--- src/rtl/ram_pkg.sv ---
// Shared types and default parameters for the simple dual-port RAM slice.
package ram_pkg;

    typedef enum logic {
        IDLE  = 1'b0,
        CLEAR = 1'b1
    } clr_state_t;

    localparam int DEF_DATA_W = 8;
    localparam int DEF_ADDR_W = 4;
    localparam int DEF_RD_LAT = 1;

endpackage

--- src/rtl/ram_clear_seq.sv ---
// Clear sequencer: sweeps zero writes across the whole array, one word per cycle,
// and holds busy high while the sweep runs.
module ram_clear_seq
    import ram_pkg::*;
#(
    parameter int ADDR_W = DEF_ADDR_W
) (
    input  logic              clk,
    input  logic              rst,
    input  logic              clr_req,
    output logic              busy,
    output logic              clr_we,
    output logic [ADDR_W-1:0] clr_addr
);

    localparam logic [ADDR_W-1:0] LAST_ADDR = '1;

    clr_state_t        state_reg, state_next;
    logic [ADDR_W-1:0] addr_reg, addr_next;

    // Reset lands in CLEAR so the array is always zeroed before first use.
    always_ff @(posedge clk) begin
        if (rst) begin
            state_reg <= CLEAR;
            addr_reg  <= '0;
        end else begin
            state_reg <= state_next;
            addr_reg  <= addr_next;
        end
    end

    always_comb begin
        state_next = state_reg;
        addr_next  = addr_reg;
        case (state_reg)
            IDLE: begin
                if (clr_req) begin
                    state_next = CLEAR;
                    addr_next  = '0;
                end
            end
            CLEAR: begin
                if (addr_reg == LAST_ADDR) begin
                    state_next = IDLE;
                end else begin
                    addr_next = addr_reg + 1'b1;
                end
            end
            default: state_next = IDLE;
        endcase
    end

    assign busy     = (state_reg == CLEAR);
    assign clr_we   = busy;
    assign clr_addr = addr_reg;

endmodule

--- src/rtl/ram_sdp.sv ---
// Simple dual-port RAM with byte enables, write-first same-address reads,
// 1- or 2-cycle read latency and a whole-array clear sweep.
module ram_sdp
    import ram_pkg::*;
#(
    parameter int DATA_W = DEF_DATA_W,
    parameter int ADDR_W = DEF_ADDR_W,
    parameter int RD_LAT = DEF_RD_LAT
) (
    input  logic                   clk,
    input  logic                   rst,
    input  logic                   we,
    input  logic [DATA_W/8-1:0]    be,
    input  logic [ADDR_W-1:0]      waddr,
    input  logic [DATA_W-1:0]      data_in,
    input  logic                   re,
    input  logic [ADDR_W-1:0]      raddr,
    output logic [DATA_W-1:0]      data_out,
    output logic                   rd_valid,
    input  logic                   clr_req,
    output logic                   busy
);

    localparam int DEPTH = 2**ADDR_W;
    localparam int BE_W  = DATA_W / 8;

    logic              clr_we;
    logic [ADDR_W-1:0] clr_addr;

    ram_clear_seq #(
        .ADDR_W(ADDR_W)
    ) u_clear_seq (
        .clk     (clk),
        .rst     (rst),
        .clr_req (clr_req),
        .busy    (busy),
        .clr_we  (clr_we),
        .clr_addr(clr_addr)
    );

    logic wr_fire;
    logic rd_fire;
    logic same_addr;

    assign wr_fire   = we && !busy;
    assign rd_fire   = re && !busy;
    assign same_addr = (waddr == raddr);

    logic [DATA_W-1:0] rd_word;

    // One 8-bit array per byte lane so byte enables map onto plain write enables.
    genvar gi;
    generate
        for (gi = 0; gi < BE_W; gi++) begin : g_lane
            logic [7:0]        mem [DEPTH];
            logic              lane_we;
            logic [ADDR_W-1:0] lane_addr;
            logic [7:0]        lane_wdata;
            logic [7:0]        rd_byte_reg;

            assign lane_we    = clr_we || (wr_fire && be[gi]);
            assign lane_addr  = clr_we ? clr_addr : waddr;
            assign lane_wdata = clr_we ? 8'h00 : data_in[gi*8 +: 8];

            always_ff @(posedge clk) begin
                if (lane_we) begin
                    mem[lane_addr] <= lane_wdata;
                end
            end

            // Same-edge write to the read address bypasses the array (write-first).
            always_ff @(posedge clk) begin
                if (rst) begin
                    rd_byte_reg <= '0;
                end else if (rd_fire) begin
                    rd_byte_reg <= (wr_fire && be[gi] && same_addr) ?
                                   data_in[gi*8 +: 8] : mem[raddr];
                end
            end

            assign rd_word[gi*8 +: 8] = rd_byte_reg;
        end
    endgenerate

    logic rd_pend_reg;

    always_ff @(posedge clk) begin
        if (rst) begin
            rd_pend_reg <= 1'b0;
        end else begin
            rd_pend_reg <= rd_fire;
        end
    end

    generate
        if (RD_LAT == 2) begin : g_lat2
            logic [DATA_W-1:0] data_out_reg;
            logic              rd_valid_reg;

            always_ff @(posedge clk) begin
                if (rst) begin
                    data_out_reg <= '0;
                    rd_valid_reg <= 1'b0;
                end else begin
                    rd_valid_reg <= rd_pend_reg;
                    if (rd_pend_reg) begin
                        data_out_reg <= rd_word;
                    end
                end
            end

            assign data_out = data_out_reg;
            assign rd_valid = rd_valid_reg;
        end else begin : g_lat1
            assign data_out = rd_word;
            assign rd_valid = rd_pend_reg;
        end
    endgenerate

endmodule

--- config.mk ---
export PLATFORM = asap7
export DESIGN_NAME = ram_sdp
export DESIGN_NICKNAME = d
export VERILOG_FILES = /design/src/rtl/ram_pkg.sv /design/src/rtl/ram_clear_seq.sv /design/src/rtl/ram_sdp.sv
export SDC_FILE = /design/constraint.sdc
export NUM_CORES = 1
export LEC_CHECK = 0
export BUFFER_PORTS_ARGS = -buffer_cell BUFx2_ASAP7_75t_R
export CAP_MARGIN = 20
export CORE_MARGIN = 1
export CORE_UTILIZATION = 31
export CORNER = WC
export CTS_BUF_LIST = BUFx8_ASAP7_75t_R
export CTS_CLUSTER_DIAMETER = 10
export DETAILED_ROUTE_END_ITERATION = 8
export SLEW_MARGIN = 30
export SYNTH_ARGS = -nofsm -noshare
export SYNTH_HDL_FRONTEND = slang
export SYNTH_HIERARCHICAL = 1
export SYNTH_MINIMUM_KEEP_SIZE = 0
export SYNTH_SLANG_ARGS = --single-unit
--- constraint.sdc ---
# times in ps, capacitances in fF
create_clock -name clk -period 700 [get_ports clk]
set_clock_uncertainty 15 [all_clocks]
set_input_delay 0 -clock clk [delete_from_list [all_inputs] [get_ports clk]]
set_output_delay 0 -clock clk [all_outputs]
set_load 2 [all_outputs]
==> flow_summary.ini, run 1 <==
[run]
drv_cap = 0

[layout]
largest_reg_flops = 128
fillers = 1471
final_cell_mix = 142 x DFFHQNx1, 104 x AO21x1, 96 x OA21x2
flow.area_growth_from_synthesis_pct = 7.87
instances_no_fill = 940
final_nets = 818
final_common_cell = DFFHQNx1
diodes = 0
drive_above_1_share = 0.379

[sta]
worst_pin_slew_ps = 199
grt_setup_unrepaired = no
setup_viol = 0
fmax_mhz = 1780
period_minus_slack_ps = 563
hold_violations = 0
fin_setup_tns_ps = 0
fin_ws_ps = 137
fin_crit_sh = 0.804
drv_slew = 0
slew_headroom = 0.377
hold_ws_ps = 13.0

[worst_setup_path]
path_cells = INVx1, INVx1, AOI21x1, AO221x1, BUFx4f, BUFx4f, NAND2x1, OA21x2
cp_max_fo = 17
critPathRequiredTime_ps = 756
worst-path-buf-inv = 4
crit_type = register to register
crit_arrival_ps = 618
critical_path.max_stage_delay_ps = 113
start_kind = register
crit_path_top_delay_cell = DFFHQNx1
endpoint_kind = register
cp_top_family = buffers and inverters
reg2reg_setup_slack_ps = 137

[power]
power.leakage_nw = 1350
powerDensity_nw_per_um2 = 4900
peakVddDrop_uv = 1560

[drt]
avgRoutedWirePerCell_um = 2.25
drtIter0Drc = 221
wl_m4_um = 144
drc = 0
wl_m2_um = 969
wl_mm = 2.12
antenna_left = 0
wl_m3_um = 955
drtPass1Iterations = 2
vias = 6759
vias_per_cell = 7.19

[yosys]
syn_area_um2 = 101
ys_seq_elements = 142
synth_cells = 762
synth_warnings = 33
postSynthAreaPerCell_um2 = 0.133
synth_nets = 784
synth_seq_area_share = 0.409
yosysUniqueCellTypes = 31

[clock_tree]
cts_setup_buffers = 0
cts-htree-levels = 4
clockRootBuffer = BUFx8
worstSkewPairLatency_ps = 91
cts_buffers = 17
cts_tree = built
ctsHoldBuffers = 31
cts.sinks = 142
cts.repair.resized = 0
path_clk_slew_ps = 23
max-clock-path-buffers = 2

[run_status]
status = finished clean

[global_route]
globalRouteOverflowTotal = 0
grt_pass1_wl_mm = 3.23
grt_pass1_vias = 5902
grt_usage = 0.0649
grt_max_degree = 36

[place]
dp_hpwl_mm = 1.38
dp_cells = 872
dp_slack_ps = 139
portBuffers = 31
gp_congestion = 0.543

[worst_hold_path]
hp-class = input pin to register

[floorplanning]
die_w_um = 20.1
floorplan.die_area_um2 = 403
initial_core_util = 0.315
die_h_um = 20.1
fp-row-count = 66
core_um2 = 321
io_pins = 32
[per-layer routing]
layer	global-route usage	part of all wire	vias up
M6	0	0	0
M5	0.0181	0.023	0
M3	0.117	0.45	303
M1	-	-	2672
M2	0.167	0.46	3748
M4	0.0168	0.068	36
M7	0	0	-
[cell families (layout without fill, tap and decap cells)]
kind of cell,after synthesis,in the layout,synth area share
XOR/XNOR,4,4,0.00634
flip-flops,142,142,0.409
AO/OA/AOI/OAI,280,280,0.297
buffers and inverters,93,139,0.0748
AND/OR/NAND/NOR,243,243,0.212
[tightest hold or removal path, delay by kind of cell]
kind,cells,cell delay [ps]
buffers and inverters,4,93
AOI/OAI and AO/OA,2,45
[stage by stage]
stage	cell area, um^2	power, mW	util
floorplan	101	0.376	-
global placement	102	0.387	0.316
detailed placement	102	0.387	0.317
CTS	108	0.537	0.337
global route	109	0.553	0.340
finish	109	0.535	0.340
[power by group]
part	leakage, nW	internal [mW]	switching, mW
logic	833	0.0682	0.0409
clock network	78.0	0.0802	0.0715
registers	441	0.250	0.0229
[area by class of cell]
| type | instances | area, um^2 | share of cell area |
|---|---|---|---|
| Tap cell | 132 | 3.85 | 0.0353 |
| Inverter | 33 | 1.46 | 0.0134 |
| Sequential cell | 142 | 41.4 | 0.379 |
| Timing Repair Buffer | 75 | 5.90 | 0.0541 |
| Clock inverter | 11 | 0.816 | 0.00748 |
| Multi-Input combinational cell | 527 | 52.2 | 0.478 |
| Clock buffer | 20 | 3.50 | 0.0321 |
[path summary, 6_finish.rpt]
path | start | to | cells past startpoint
worst max-delay path | u_clear_seq/busy$_SDFF_PP1_ | g_lane[0].mem[11][4]$_DFFE_PP_ | 8
worst min-delay path | clr_req | u_clear_seq/clr_addr[3]$_SDFFE_PP0P_ | 6
worst max register to register | u_clear_seq/busy$_SDFF_PP1_ | g_lane[0].mem[11][4]$_DFFE_PP_ | 8
worst min register to register | g_lane[0].mem[11][0]$_DFFE_PP_ | g_lane[0].mem[11][0]$_DFFE_PP_ | 2
[cells in the mapped netlist (all sizes together)]
cell type | instances | area share
AOI21 | 12 | 0.014
XOR2 | 4 | 0.0063
OA211 | 16 | 0.018
NAND2 | 92 | 0.080
AO22 | 12 | 0.016
AOI211 | 1 | 0.0017
OR4 | 3 | 0.0030
BUF | 60 | 0.061
AO21 | 106 | 0.092
OA21 | 96 | 0.097
INV | 33 | 0.014
AOI22 | 4 | 0.0058
OAI22 | 6 | 0.0086
AO221 | 16 | 0.023
AND3 | 6 | 0.0052
OR3 | 11 | 0.0095
DFFHQN | 142 | 0.41
OR2 | 3 | 0.0026
OAI21 | 1 | 0.0012
AO211 | 6 | 0.014
OR5 | 3 | 0.0035
AND2 | 71 | 0.061
OA31 | 2 | 0.0043
NOR2 | 52 | 0.045
AND5 | 2 | 0.0023
AO32 | 2 | 0.0023
No activity file was read; power rests on OpenSTA's default activity.
==> run 2, diff against run 1 <==
--- a/config.mk
+++ b/config.mk
@@ -5,6 +5,7 @@
 export SDC_FILE = /design/constraint.sdc
 export NUM_CORES = 1
 export LEC_CHECK = 0
+export ABC_AREA = 1
 export BUFFER_PORTS_ARGS = -buffer_cell BUFx2_ASAP7_75t_R
 export CAP_MARGIN = 20
 export CORE_MARGIN = 1
==> constraint.sdc (replaced) <==
# times in ps, capacitances in fF
create_clock -name clk -period 462 [get_ports clk]
set_clock_uncertainty 15 [all_clocks]
set_input_delay 0 -clock clk [delete_from_list [all_inputs] [get_ports clk]]
set_output_delay 0 -clock clk [all_outputs]
set_load 2 [all_outputs]
==> run 2 against run 1 <==
  * Sequential share of layout area fell by 5.8 points
  * Global-route usage fell by 0.42 points
  * Largest cell class unchanged
  * Clock power rose by 55%
  * Routed wire length rose by 7.3%
==> flow_summary.ini, run 2 <==
[worst_setup_path]
crit_type = register to register
r2r_cells = 10
cp_top_family = simple AND/OR/NAND/NOR gates
reg2reg_setup_slack_ps = 6
critical_path.max_stage_delay_ps = 100
timing.rr.start = u_clear_seq/busy$_SDFF_PP1_
worstReg2RegEnd = g_lane[0].mem[4][4]$_DFFE_PP_
crit_top_cell = NAND2x2
cp_num_cells = 10
crit_path_top_delay_cell = DFFHQNx1
cp_max_fo = 16
start_kind = register
path_cells = INVx5, INVx11, NAND2x2, AND2x4, BUFx2, NAND2x2, OR3x1, BUFx6f, NAND2x1, OAI21x1
crit_arrival_ps = 525
endpoint_kind = register
worst-path-buf-inv = 4
critPathRequiredTime_ps = 530
startpoint = u_clear_seq/busy$_SDFF_PP1_

[sta]
grt_setup_unrepaired = yes
fin_crit_sh = 0.987
hold_violations = 0
fin_setup_tns_ps = 0
slew_headroom = 0.433
setup_viol = 0
fin_ws_ps = 5.84
fmax_mhz = 2190
drv_slew = 0
worst_pin_slew_ps = 181
period_minus_slack_ps = 456
hold_ws_ps = 5.10

[worst_hold_path]
worstHoldEndpoint = g_lane[0].mem[14][5]$_DFFE_PP_
holdPathStages = 5
hold_start = data_in[5]
hp-class = input pin to register

[yosys]
synth_cells = 953
yosys.area.top_type_share = 0.345
ys_async_sr_fraction = 0
postSynthAreaPerCell_um2 = 0.126
synth_seq_area_share = 0.345
synth_warnings = 33
synth_nets = 975
ys_seq_elements = 142
yosysUniqueCellTypes = 27
synth.most_common_cell = OAI21x1
synthFlopType = DFFHQNx1
synth_top_area_cell = DFFHQNx1
ys_top_cells_by_count = 200 x OAI21x1, 151 x INVx1, 142 x DFFHQNx1
syn_area_um2 = 120
synth_area_leaders = DFFHQNx1 35%, OAI21x1 19%, NAND2x1 8.3%, NOR2x1 6.0%, INVx1 5.5%

[clock_tree]
cts_tree = built
clockRootBuffer = BUFx8
cts.sinks = 142
path_clk_slew_ps = 26
cts_buffers = 17
max-clock-path-buffers = 2
cts-htree-levels = 4
worstSkewPairLatency_ps = 93

[floorplanning]
io_pins = 32
die_h_um = 21.7
die_w_um = 21.7
initial_core_util = 0.315
floorplan.die_area_um2 = 470
fp-row-count = 72
core_um2 = 381

[drt]
avgRoutedWirePerCell_um = 1.94
drtPass1Iterations = 3
vias = 7504
drc = 0
drtIter0Drc = 72
vias_per_cell = 6.40
wl_mm = 2.27
antenna_left = 0

[global_route]
grt_pass1_vias = 6968
grt_max_degree = 42
grt_pass1_wl_mm = 3.58
grt_usage = 0.0607
globalRouteOverflowTotal = 0

[layout]
flow.area_growth_from_synthesis_pct = 7.44
final_common_cell = OAI21x1
register_area_um2 = 41.4
multi_input_area_um2 = 61.6
drive_above_1_share = 0.232
diodes = 0
instances_no_fill = 1173
final_nets = 1038
final_cell_mix = 200 x OAI21x1, 149 x INVx1, 142 x DFFHQNx1
largest_reg_flops = 128
fillers = 1794

[place]
gp_congestion = 0.536
portBuffers = 31
dp_slack_ps = -4.04
dp_hpwl_mm = 1.58
dp_cells = 1107

[power]
peakVddDrop_uv = 1590
power.leakage_nw = 1640
powerDensity_nw_per_um2 = 4580

[run]
drv_cap = 0

[run_status]
status = finished clean
-- run 2: cell count changes in the layout (fill, tap and decap cells not counted), sizes merged, moves of 9 or more --
cell	delta
AND2	-51
INV	+130
NOR2	+31
AO21	-57
AOI21	+21
AOI211	+9
OA211	-16
AO22	-12
OA21	-91
NAND2	+59
AO221	-16
OAI21	+199
BUF	+36
-- run 2: report_power, final --
group | total, mW | switching [mW] | internal [mW]
clock | 0.235 | 0.124 | 0.112
sequential | 0.288 | 0.000319 | 0.287
combinational | 0.0669 | 0.0404 | 0.0253
total | 0.590 | 0.165 | 0.424
-- run 2: how the worst max path moves through the flow --
stage,endpoint,slack [ps]
2_1_floorplan,g_lane[0].mem[14][5]$_DFFE_PP_,-2
3_3_place_gp,g_lane[0].mem[11][0]$_DFFE_PP_,-5
3_5_place_dp,g_lane[0].mem[11][0]$_DFFE_PP_,-4
4_1_cts,g_lane[0].mem[13][4]$_DFFE_PP_,-0.5
5_1_grt,g_lane[0].mem[11][0]$_DFFE_PP_,-9
6_report,g_lane[0].mem[4][4]$_DFFE_PP_,6
-- run 2: logic make-up after synthesis --
logic type | share of synthesized area
buf+inv | 0.143
compound gates | 0.281
xor+xnor | 0.00535
flops | 0.345
simple gates | 0.225
-- run 2: layer usage --
metal	routed length [um]	vias up	track usage
M3	1100	242	0.120
M4	137	49	0.0154
M7	0	-	0
M6	0	0	0
M2	989	4124	0.143
M5	47	0	0.0159
M1	-	3089	-
-- run 2: stage by stage --
stage	utilization	cell area, um^2	total power, mW
after global routing	0.338	129	0.605
after floorplan	-	120	0.354
after global placement	0.319	122	0.362
final	0.338	129	0.590
after CTS	0.338	129	0.593
after detailed placement	0.319	122	0.362
-- run 2: worst register-to-register path: stages (launching register included) --
cell,delay (ps)
DFFHQNx1,100
INVx5,47
INVx11,18
NAND2x2,18
AND2x4,33
BUFx2,38
NAND2x2,22
OR3x1,49
BUFx6f,39
NAND2x1,48
OAI21x1,20
-- run 2: repair_timing --
| action | in CTS | in global routing |
|---|---|---|
| hold endpoints to repair | 105 | 0 |
| resized for setup | 4 | 1 |
| hold buffers | 33 | 0 |
| pin swaps | 0 | 1 |
| setup buffers | 1 | 0 |
| endpoints found under the setup margin | 49 | 46 |
-- run 2: cell type report --
cell class,instances,area share
timing repair buffer,114,0.0757
inverter,160,0.0569
sequential,142,0.321
tap,144,0.0326
clock buffer,17,0.0231
multi-input combinational,581,0.478
clock inverter,15,0.0124
==> run 3, diff against run 2 <==
--- a/config.mk
+++ b/config.mk
@@ -11,9 +11,10 @@
 export CORE_MARGIN = 1
 export CORE_UTILIZATION = 31
 export CORNER = WC
-export CTS_BUF_LIST = BUFx8_ASAP7_75t_R
+export CTS_BUF_LIST = BUFx16f_ASAP7_75t_R
 export CTS_CLUSTER_DIAMETER = 10
 export DETAILED_ROUTE_END_ITERATION = 8
+export SKIP_CTS_REPAIR_TIMING = 1
 export SLEW_MARGIN = 30
 export SYNTH_ARGS = -nofsm -noshare
 export SYNTH_HDL_FRONTEND = slang
==> constraint.sdc (replaced) <==
# times in ps, capacitances in fF
create_clock -name clk -period 440 [get_ports clk]
set_clock_uncertainty 15 [all_clocks]
set_input_delay 0 -clock clk [delete_from_list [all_inputs] [get_ports clk]]
set_output_delay 0 -clock clk [all_outputs]
set_load 2 [all_outputs]
==> run 3 against run 2 <==
  * The run now ends with hold timing, setup timing unresolved
  * Worst hold slack worse by 5.7 ps
  * Global-route usage is 0.14 points higher
  * Via count is 2.7% higher
  * Final cell count is 3.2% higher
  * Routed wire length is 7.5% higher
  * Sequential share of layout area is 2.1 points lower
  * Non-clock buffer count is 36 higher
  * Flip-flop and latch count stayed put
  * First-iteration DRC count is 24% higher
  * Register-to-register slack worse by 23 ps
  * Clock-buffer cell count is 2 higher
  * Design area is 6.9% higher
  * Critical endpoint is now g_lane[0].mem[13][7]$_DFFE_PP_
  * Largest cell class unchanged
  * Largest power group is now the clock network
==> flow_summary.ini, run 3 (synthesis gave the netlist of run 2 again) <==
[layout]
diodes = 0
final_common_cell = OAI21x1
largest_reg_flops = 128
design_area_um2 = 138
final_util = 0.361
final_nets = 1076
final_cell_mix = 200 x OAI21x1, 151 x INVx1, 142 x DFFHQNx1
drive_above_1_share = 0.284
fillers = 1840
flow.area_growth_from_synthesis_pct = 14.8

[global_route]
grt_pass1_wl_mm = 3.68
grt_usage = 0.0621
grt_util_m3 = 0.126
grt_pass1_vias = 7044
use_m2 = 0.146
m4_usage = 0.0150
grt_max_degree = 42
globalRouteOverflowTotal = 0
busiest_layer = M2

[drt]
vias = 7709
antenna_left = 0
vias_per_cell = 6.37
wl_mm = 2.44
avgRoutedWirePerCell_um = 2.02
drtIter0Drc = 89
drc = 0
drtPass1Iterations = 4

[floorplanning]
die_w_um = 21.7
die_h_um = 21.7
core_um2 = 381
floorplan.die_area_um2 = 470
fp-row-count = 72
initial_core_util = 0.315
io_pins = 32

[worst_setup_path]
endpoint_kind = register
crit_type = register to register
critPathRequiredTime_ps = 496
crit_arrival_ps = 513
cp_max_fo = 6
start_kind = register

[sta]
hold_violations = 1
fin_ws_ps = -17.3
fmax_mhz = 2190
setup_viol = 109
slew_headroom = 0.421
period_minus_slack_ps = 457
hold_ws_ps = -0.604
fin_crit_sh = 1.04
drv_slew = 0
worst_pin_slew_ps = 185
grt_setup_unrepaired = yes

[power]
powerDensity_nw_per_um2 = 5470
peakVddDrop_uv = 2930
power.leakage_nw = 1870

[clock_tree]
max-clock-path-buffers = 2
clockRootBuffer = BUFx16f
cts_buffers = 17
worstSkewPairLatency_ps = 86
cts_tree = built
cts.sinks = 142
cts-htree-levels = 4
path_clk_slew_ps = 18

[run_status]
status = complete, but fails checks
violations = hold timing, setup timing

[run]
drv_cap = 0

[place]
dp_hpwl_mm = 1.65
gp_congestion = 0.543
placed_cell_area_um2 = 124
dp_slack_ps = -23.3
portBuffers = 31

[worst_hold_path]
hp-class = input pin to register
run 3: changes by cell type in the layout (fill, tap and decap cells not counted), moves of 3 or more:
cell,delta
INVx3,-3
BUFx10,+3
BUFx5,-3
INVx2,+7
BUFx8,-17
BUFx2,+3
NAND2x2,+27
NAND2x1,-27
OR2x6,+5
OR2x4,-4
BUFx3,+17
BUFx6f,+15
BUFx16f,+19
INVx4,-4
run 3: critical path, stage by stage, from the launching register on:
cell and delay [ps]:
DFFHQNx1 105, INVx5 31, BUFx12f 33, OAI21x1 20, BUFx3 34, AO21x2 47, OR3x1 65, BUFx6f 47
NAND2x1 24, OAI21x1 18
run 3: through the flow:
step / setup TNS, ps / instances / power, mW
2_1_floorplan: -1826 / 953 / 0.372
3_3_place_gp: -1199 / 1127 / 0.381
3_5_place_dp: -1661 / 1127 / 0.381
4_1_cts: -2312 / 1158 / 0.752
5_1_grt: -2527 / 1210 / 0.770
6_report: -959 / 1210 / 0.754
run 3: per-layer routing:
metal  vias to the layer above  routed length, um  part of all wire
M7                           -                  0                 0
M6                           0                  0                 0
M5                           0                 42             0.017
M4                          43                130             0.053
M3                         243               1230              0.51
M2                        4258               1030              0.42
M1                        3165                  -                 -
run 3: power by group:
| group | total [mW] | internal (mW) | switching (mW) |
|---|---|---|---|
| Sequential | 0.305 | 0.304 | 0.000239 |
| Clock | 0.374 | 0.237 | 0.137 |
| Combinational | 0.0746 | 0.0289 | 0.0443 |
run 3: layout make-up:
type	count	area [um^2]	share of cell area
Clock buffer	19	6.09	0.0442
Clock inverter	12	0.816	0.00593
Sequential cell	142	41.4	0.301
Timing Repair Buffer	150	14.2	0.103
Tap cell	144	4.20	0.0305
Multi-Input combinational cell	582	63.7	0.462
Inverter	160	7.33	0.0532
Timing Repair inverter	1	0.0583	0.000423
run 3: worst paths after layout:
check                                  from                              endpoint  slack (ps)  depth (start not counted)
max             u_clear_seq/busy$_SDFF_PP1_        g_lane[0].mem[13][7]$_DFFE_PP_         -17                          9
min                                     rst  u_clear_seq/clr_addr[0]$_SDFFE_PP0P_        -0.6                          6
max reg2reg     u_clear_seq/busy$_SDFF_PP1_        g_lane[0].mem[13][7]$_DFFE_PP_         -17                          9
min reg2reg  g_lane[0].mem[14][1]$_DFFE_PP_        g_lane[0].mem[14][1]$_DFFE_PP_          83                          2
